$ cat config.mk
export PLATFORM = ihp-sg13g2
export DESIGN_NAME = display_scan_ctrl
export DESIGN_NICKNAME = d
export VERILOG_FILES = /design/src/rtl/display_scan_ctrl.sv
export SDC_FILE = /design/constraint.sdc
export NUM_CORES = 1
export LEC_CHECK = 0
export ABC_CLOCK_PERIOD_IN_PS = 1600
export BUFFER_PORTS_ARGS = -buffer_cell sg13g2_buf_2
export CORE_AREA = 35 35 157 160
export CTS_CLUSTER_SIZE = 8
export DETAILED_ROUTE_END_ITERATION = 7
export DIE_AREA = 0 0 192 195
export PLACE_DENSITY = 0.54
export REMOVE_ABC_BUFFERS = 1
export SYNTH_ARGS = -nofsm -noshare
export SYNTH_HDL_FRONTEND = slang
export SYNTH_SLANG_ARGS = --single-unit
$ cat constraint.sdc
create_clock -name clk -period 1.6 [get_ports clk]
set_input_delay 0.32 -clock clk [delete_from_list [all_inputs] [get_ports clk]]
set_output_delay 0.32 -clock clk [all_outputs]
set_load 0.05 [all_outputs]
$ cat src/rtl/display_scan_ctrl.sv
// Four-digit seven-segment scan controller with a frame-synchronous display buffer.
// Define DISPLAY_SCAN_LZ_BLANK_EN to suppress leading zero digits (digit 0 always shown).
module display_scan_ctrl #(
    parameter int unsigned PRESCALE = 50000,
    parameter int unsigned DEAD     = 4
) (
    input  logic        clk,
    input  logic        reset_n,
    input  logic        enable,
    input  logic [15:0] value,
    input  logic        value_valid,
    output logic [15:0] frame_value,
    output logic [1:0]  dig_sel,
    output logic [3:0]  anode_n,
    output logic        frame_start
);

    localparam int unsigned PW = (PRESCALE > 2) ? $clog2(PRESCALE) : 1;
    localparam logic [PW-1:0] PMAX  = PW'(PRESCALE - 1);
    localparam logic [PW-1:0] PDEAD = PW'(DEAD);

    logic [PW-1:0] pcnt_q, pcnt_d;
    logic [1:0]    dig_q, dig_d;
    logic [3:0]    anode_q, anode_d;
    logic [15:0]   frame_q, frame_d;
    logic [15:0]   pend_val_q, pend_val_d;
    logic          pend_q, pend_d;
    logic          fstart_q, fstart_d;
    logic          tick;
    logic          boundary;
    logic [3:0]    lit;

    assign tick     = enable && (pcnt_q == PMAX);
    assign boundary = tick && (dig_q == 2'd3);

    always_comb begin
        pcnt_d     = '0;
        dig_d      = dig_q;
        frame_d    = frame_q;
        pend_val_d = pend_val_q;
        pend_d     = pend_q;
        fstart_d   = boundary;

        if (enable && !tick) begin
            pcnt_d = pcnt_q + PW'(1);
        end
        if (tick) begin
            dig_d = dig_q + 2'd1;
        end

        // A strobe on the boundary bypasses the buffer and wins over stale data
        if (boundary) begin
            pend_d = 1'b0;
            if (value_valid) begin
                frame_d = value;
            end else if (pend_q) begin
                frame_d = pend_val_q;
            end
        end else if (value_valid) begin
            pend_val_d = value;
            pend_d     = 1'b1;
        end
    end

`ifdef DISPLAY_SCAN_LZ_BLANK_EN
    always_comb begin
        lit    = 4'b0001;
        lit[1] = |frame_d[15:4];
        lit[2] = |frame_d[15:8];
        lit[3] = |frame_d[15:12];
    end
`else
    assign lit = 4'b1111;
`endif

    // Anodes derive from next-state values so they stay aligned with dig_sel
    always_comb begin
        anode_d = 4'b1111;
        if (enable && (pcnt_d >= PDEAD)) begin
            anode_d = ~(4'b0001 << dig_d) | ~lit;
        end
    end

    always_ff @(posedge clk or negedge reset_n) begin
        if (!reset_n) begin
            pcnt_q     <= '0;
            dig_q      <= 2'd0;
            anode_q    <= 4'b1111;
            frame_q    <= 16'h0000;
            pend_val_q <= 16'h0000;
            pend_q     <= 1'b0;
            fstart_q   <= 1'b0;
        end else begin
            pcnt_q     <= pcnt_d;
            dig_q      <= dig_d;
            anode_q    <= anode_d;
            frame_q    <= frame_d;
            pend_val_q <= pend_val_d;
            pend_q     <= pend_d;
            fstart_q   <= fstart_d;
        end
    end

    assign frame_value = frame_q;
    assign dig_sel     = dig_q;
    assign anode_n     = anode_q;
    assign frame_start = fstart_q;

endmodule

==> metrics.txt, run 1 <==
simple-gate share of the synthesized area=22.3%; Worst-path clk slew=0.05 ns; largest family of logic cells by synthesized area=simple AND/OR/NAND/NOR gates; residual antenna-violating net count after detailed routing=0; Top Ports=43; Synth top area share=57.4%; CP bufs+invs=1; final worst path period need=1.47 ns; CTS resizes=0; max-cap violations=0; headroom to the max-slew limit=84.6%; slowest stage cell, crit path=dfrbpq_1; Crit path largest cell delay=0.26 ns; chip width=192 µm; H-tree depth=3; RD Place Congestion=0.503; vias per cell=6.13; Crit. End Element=flop; Tapcell Cnt=0; worst-margin pin slew=0.385 ns; P&R area growth vs syn=14.5%; leading area contributor after synthesis=dfrbpq_1; clock skew=0.00598 ns; critical-path cell list=and4_2, nand4_1, or3_1, nand2_2, buf_1, mux2_1; max-fanout violation count=0; ANT cells=0; CTS Buf Count=9; Startpoint Class=flop; XOR/XNOR share of the synthesized area=5.16%; Initial DRC Count=69; post-synthesis compound-gate area fraction=5.53%; Residual DRC=0; final wirelength=9.08 mm; # rows=32; Yosys reg bits=56; Setup Fix Bufs, Post-CTS=0; Setup Total Neg Slack=0 ns; stages on the worst setup path=6; critical path data required time=1.72 ns; Peak VDD IR=7020 µV; DP Cell Count=314; # hold bufs at CTS=0; Final Max Slew Viols=0; Gate Count Post-Synth=251; pin count of the biggest net entering global routing=9; vias in the first global route=2089; R2R cell count=6; Root Driver=buf_4; worst skew pair latency=0.23 ns; total track usage=3.25%; Crit Path Max Fanout=8; final setup fails=0; Netlist Area Pre-Place=4780 µm²; sequential share of the synthesized area=57.4%; syn_area_per_cell=19.0 µm²; total gr overflow=0; nets@finish=345; Initial Util=32.4%; Tcrit/Tclk final=91.9%; Post-Layout Cell Count=323; area of the core=14700 µm²; LEAKAGE=0.602 µW; YS warnings=1; library cells used by synthesis=28; pwr dens=463 nW/µm²; Post-DP HPWL=7.27 mm; most frequent cells in the layout=dfrbpq_1 (56), buf_2 (45), nand3_1 (36); DR pass1 iterations=4; drt wl/cell=28.1 µm; Worst Setup Path Type=flop to flop; post-synthesis mux area share=6.45%; Synth area leaders=dfrbpq_1 (57%), nand3_1 (6.8%), mux2_1 (6.5%); via count=1979; Die Height=195 µm; CTS tree=done; die area=37400 µm²; unrepaired setup endpoints after global routing=no; Hold WC Path Type=input pin to flop; maximum operating frequency=680 MHz; Synth Flop Type=dfrbpq_1; first-pass GRT wire length=13.8 mm; most common cell after layout, fill and taps aside=dfrbpq_1; # fillers=942; cell family with the largest share of critical-path delay=simple AND/OR/NAND/NOR gates; Final Hold Viols=0; initial antenna violation count=0; outcome=completed; Buffers on Ports=42; fraction of layout cells with a size suffix above 1=19.2%; Hold Path Cell Cnt=2; Sink Count=56; WP data arrival=1.59 ns; Max clock buf depth=2
[power breakdown]
group | internal (µW) | switching [µW] | total [µW]
clock network | 207 | 273 | 481
logic | 55.7 | 55.8 | 112
registers | 1930 | 17.2 | 1940
total | 2190 | 346 | 2530
[per-layer routing]
metal	wire length, µm	vias to the layer above	track usage [%]
Metal3	4060	16	5.40
Metal2	4970	888	7.83
Metal5	0	-	0
Metal4	49	0	0
Metal1	-	1075	-
[final timing paths]
| path | start | to | slack (ns) |
|---|---|---|---|
| max | pcnt_q[0] | pend_val_q[2] | 0.13 |
| min | enable | pcnt_q[1] | 0.28 |
| min in group asynchronous | reset_n | frame_value[13] | 0.34 |
| min reg2reg | pend_val_q[5] | pend_val_q[5] | 0.32 |
| max in group asynchronous | reset_n | pend_val_q[11] | 0.89 |
| max reg2reg | pcnt_q[0] | pend_val_q[2] | 0.13 |
[stage by stage]
step | hold slack, ns | area (µm²) | util (%) | worst slack (ns) | total power, µW
global placement | 0.308 | 5340 | 36.2 | 0.129 | 2080
floorplan | 0.297 | 4660 | - | 0.0865 | 2010
detailed placement | 0.310 | 5340 | 36.2 | 0.133 | 2080
finish | 0.280 | 5470 | 37.1 | 0.129 | 2530
global route | 0.254 | 5470 | 37.1 | 0.00450 | 2610
CTS | 0.265 | 5470 | 37.1 | 0.105 | 2560
[state kept, by name (all words and copies together), names as in the netlist]
name         flops
pend_q           1
pend_val_q      16
frame_start      1
dig_sel          2
anode_n          4
pcnt_q          16
frame_value     16
[synthesized netlist by cell type (2+ instances only)]
cell type	count
nor2b_1	6
nand3_1	36
xor2_1	8
nand2_1	28
nor2_1	16
and2_1	4
nand4_1	5
a21oi_1	8
mux2_1	17
or3_1	3
buf_8	2
buf_1	5
dfrbpq_1	56
buf_2	2
xnor2_1	9
a22oi_1	16
or4_1	3
inv_1	5
nor3_1	3
nor4_1	4
nand2b_1	4
or2_1	4
o21ai_1	2
[worst register-to-register path, delay by kind of cell (launching register included)]
| family | cells | stage delay (ns) |
|---|---|---|
| buffers and inverters | 1 | 0.12 |
| DFF | 1 | 0.26 |
| and+or+nand+nor | 4 | 0.82 |
| muxes | 1 | 0.16 |
[cell type report]
type                       instances  area, µm²  share of cell area [%]
sequential                        56       2740                    50.1
multi-input combinational        179       1890                    34.5
timing repair buffer              73        677                    12.4
clock buffer                       9        131                    2.39
inverter                           6       34.5                   0.630
[kinds of logic after synthesis]
logic type,Yosys count
multiplexers,17
flip-flops,56
AO/OA/AOI/OAI,26
buffers and inverters,16
AND/OR/NAND/NOR,119
XOR/XNOR,17
No activity file was read; power rests on OpenSTA's default activity.
==> run 2, diff against run 1 <==
--- a/config.mk
+++ b/config.mk
@@ -5,13 +5,13 @@
 export SDC_FILE = /design/constraint.sdc
 export NUM_CORES = 1
 export LEC_CHECK = 0
-export ABC_CLOCK_PERIOD_IN_PS = 1600
+export ABC_CLOCK_PERIOD_IN_PS = 1250
 export BUFFER_PORTS_ARGS = -buffer_cell sg13g2_buf_2
 export CORE_AREA = 35 35 157 160
 export CTS_CLUSTER_SIZE = 8
 export DETAILED_ROUTE_END_ITERATION = 7
 export DIE_AREA = 0 0 192 195
-export PLACE_DENSITY = 0.54
+export PLACE_DENSITY = 0.56
 export REMOVE_ABC_BUFFERS = 1
 export SYNTH_ARGS = -nofsm -noshare
 export SYNTH_HDL_FRONTEND = slang
==> constraint.sdc (replaced) <==
create_clock -name clk -period 1.25 [get_ports clk]
set_input_delay 0.25 -clock clk [delete_from_list [all_inputs] [get_ports clk]]
set_output_delay 0.25 -clock clk [all_outputs]
set_load 0.05 [all_outputs]
==> run 2 against run 1 <==
  * The run now ends with negative setup slack unresolved
  * Largest power group unchanged
  * Cell count grew 15%
  * Total power grew 30%
  * First-iteration DRC count grew 28%
  * Critical endpoint is now pend_val_q[3]
  * Largest cell class unchanged
==> metrics.txt, run 2 (synthesis gave the netlist of run 1 again) <==
critical-path cell list=buf_1, nand2_1, or4_1, or3_2, nand2_2, buf_8, mux2_1; LEAKAGE=0.573 µW; final setup fails=21; most frequent cells in the layout=buf_2 (53), buf_1 (50), dfrbpq_1 (49); vias in the first global route=2193; Initial Util=32.4%; Max clock buf depth=2; Residual DRC=0; vias per cell=5.73; Die Height=195 µm; clock skew=0.00542 ns; WL Metal2=5.49 mm; most common cell after layout, fill and taps aside=buf_2; P&R area growth vs syn=29.2%; first-pass GRT wire length=14.5 mm; Worst Setup Path Type=flop to flop; Core Util, Final=41.9%; Post-Layout Cell Count=370; dpl cell area=5720 µm²; drt wl/cell=26.6 µm; unrepaired setup endpoints after global routing=yes; pwr dens=532 nW/µm²; Tcrit/Tclk final=102%; Tapcell Cnt=0; pin count of the biggest net entering global routing=9; total gr overflow=0; max-cap violations=0; worst skew pair latency=0.23 ns; ANT cells=0; Root Driver=buf_4; WP data arrival=1.39 ns; critical path data required time=1.36 ns; Crit. End Element=flop; Worst-path clk slew=0.05 ns; CTS tree=done; headroom to the max-slew limit=85.7%; # hold bufs at CTS=0; # rows=32; Startpoint Class=flop; RD Place Congestion=0.505; H-tree depth=3; reg2reg setup slack=-0.03 ns; chip width=192 µm; Final WS setup=-0.0290 ns; fraction of layout cells with a size suffix above 1=27.8%; nets@finish=392; Final Hold Viols=0; CTS Buf Count=9; Final Max Slew Viols=0; Crit Path Max Fanout=5; initial antenna violation count=0; Post-DP HPWL=7.45 mm; violated checks=negative setup slack; final wirelength=9.83 mm; die area=37400 µm²; area of the core=14700 µm²; Buffers on Ports=42; Metal3 routed WL=4.26 mm; residual antenna-violating net count after detailed routing=0; final worst path period need=1.28 ns; Top Ports=43; total track usage=3.38%; DP Cell Count=348; via count=2121; wire length on Metal4=83 µm; worst-margin pin slew=0.359 ns; max-fanout violation count=0; slowest stage cell, crit path=or3_2; DR pass1 iterations=4; outcome=finished, violations left; maximum operating frequency=782 MHz; final instance area=6180 µm²; Crit path largest cell delay=0.23 ns; Sink Count=56; Hold WC Path Type=input pin to flop; Initial DRC Count=88; Final Power=3280 µW; Peak VDD IR=11300 µV
==> run 2: cell types whose count changed in the layout (fill, tap and decap cells not counted), moves of 2 or more <==
| cell | change |
|---|---|
| buf_8 | +10 |
| buf_2 | +8 |
| buf_1 | +26 |
| dfrbpq_2 | +7 |
| nor3_1 | -3 |
| a21oi_2 | +5 |
| nor3_2 | +3 |
| nor4_1 | -3 |
| a21oi_1 | -5 |
| dfrbpq_1 | -7 |
| buf_16 | +2 |
| nor4_2 | +3 |
==> run 2: report_power, final <==
part           internal (µW)  switching, µW  total, µW
registers               2470           17.5       2480
logic                   90.1           84.4        175
clock network            266            359        625
total                   2820            461       3280
==> run 2: through the flow <==
| step | TNS (ns) | hold WS [ns] | worst slack (ns) |
|---|---|---|---|
| after floorplan | -6.40 | 0.297 | -0.263 |
| after global placement | -0.868 | 0.305 | -0.0343 |
| after detailed placement | -1.29 | 0.310 | -0.0495 |
| after CTS | -0.545 | 0.200 | -0.0314 |
| after global routing | -2.98 | 0.188 | -0.121 |
| final | -0.168 | 0.213 | -0.0290 |
==> run 2: metal layers <==
| metal | up-vias | GRT usage, % | part of all wire, % |
|---|---|---|---|
| Metal1 | 1167 | - | - |
| Metal2 | 934 | 8.08 | 56 |
| Metal3 | 20 | 5.66 | 43 |
| Metal4 | 0 | 0 | 0.84 |
| Metal5 | - | 0 | 0 |
==> run 2: worst paths after layout <==
path / startpoint / end / cells past startpoint
min reg2reg: frame_value[8] / frame_value[8] / 2
min: value[14] / pend_val_q[14] / 2
max in group asynchronous: reset_n / anode_n[0] / 3
min in group asynchronous: reset_n / pcnt_q[2] / 1
max reg2reg: pcnt_q[6] / pend_val_q[3] / 7
max: pcnt_q[6] / pend_val_q[3] / 7
==> run 2: layout make-up <==
cell class / count / area, µm²
fillers: 902 / 8570
inverters: 6 / 38.1
clock buffers: 9 / 131
multi-input cells: 179 / 1970
flip-flops and latches: 56 / 2760
repair buffers: 120 / 1280
==> run 2: what timing repair did <==
action / CTS / global route
endpoints found under the setup margin: 36 / 49
setup buffers: 6 / 9
pin swaps: 13 / 20
resized for setup: 14 / 23
==> run 2: worst max-delay path, delay by kind of cell, from the launching register on <==
family,cells,cell delay (ns)
buffers and inverters,2,0.24
DFF,1,0.19
and+or+nand+nor,4,0.56
muxes,1,0.17
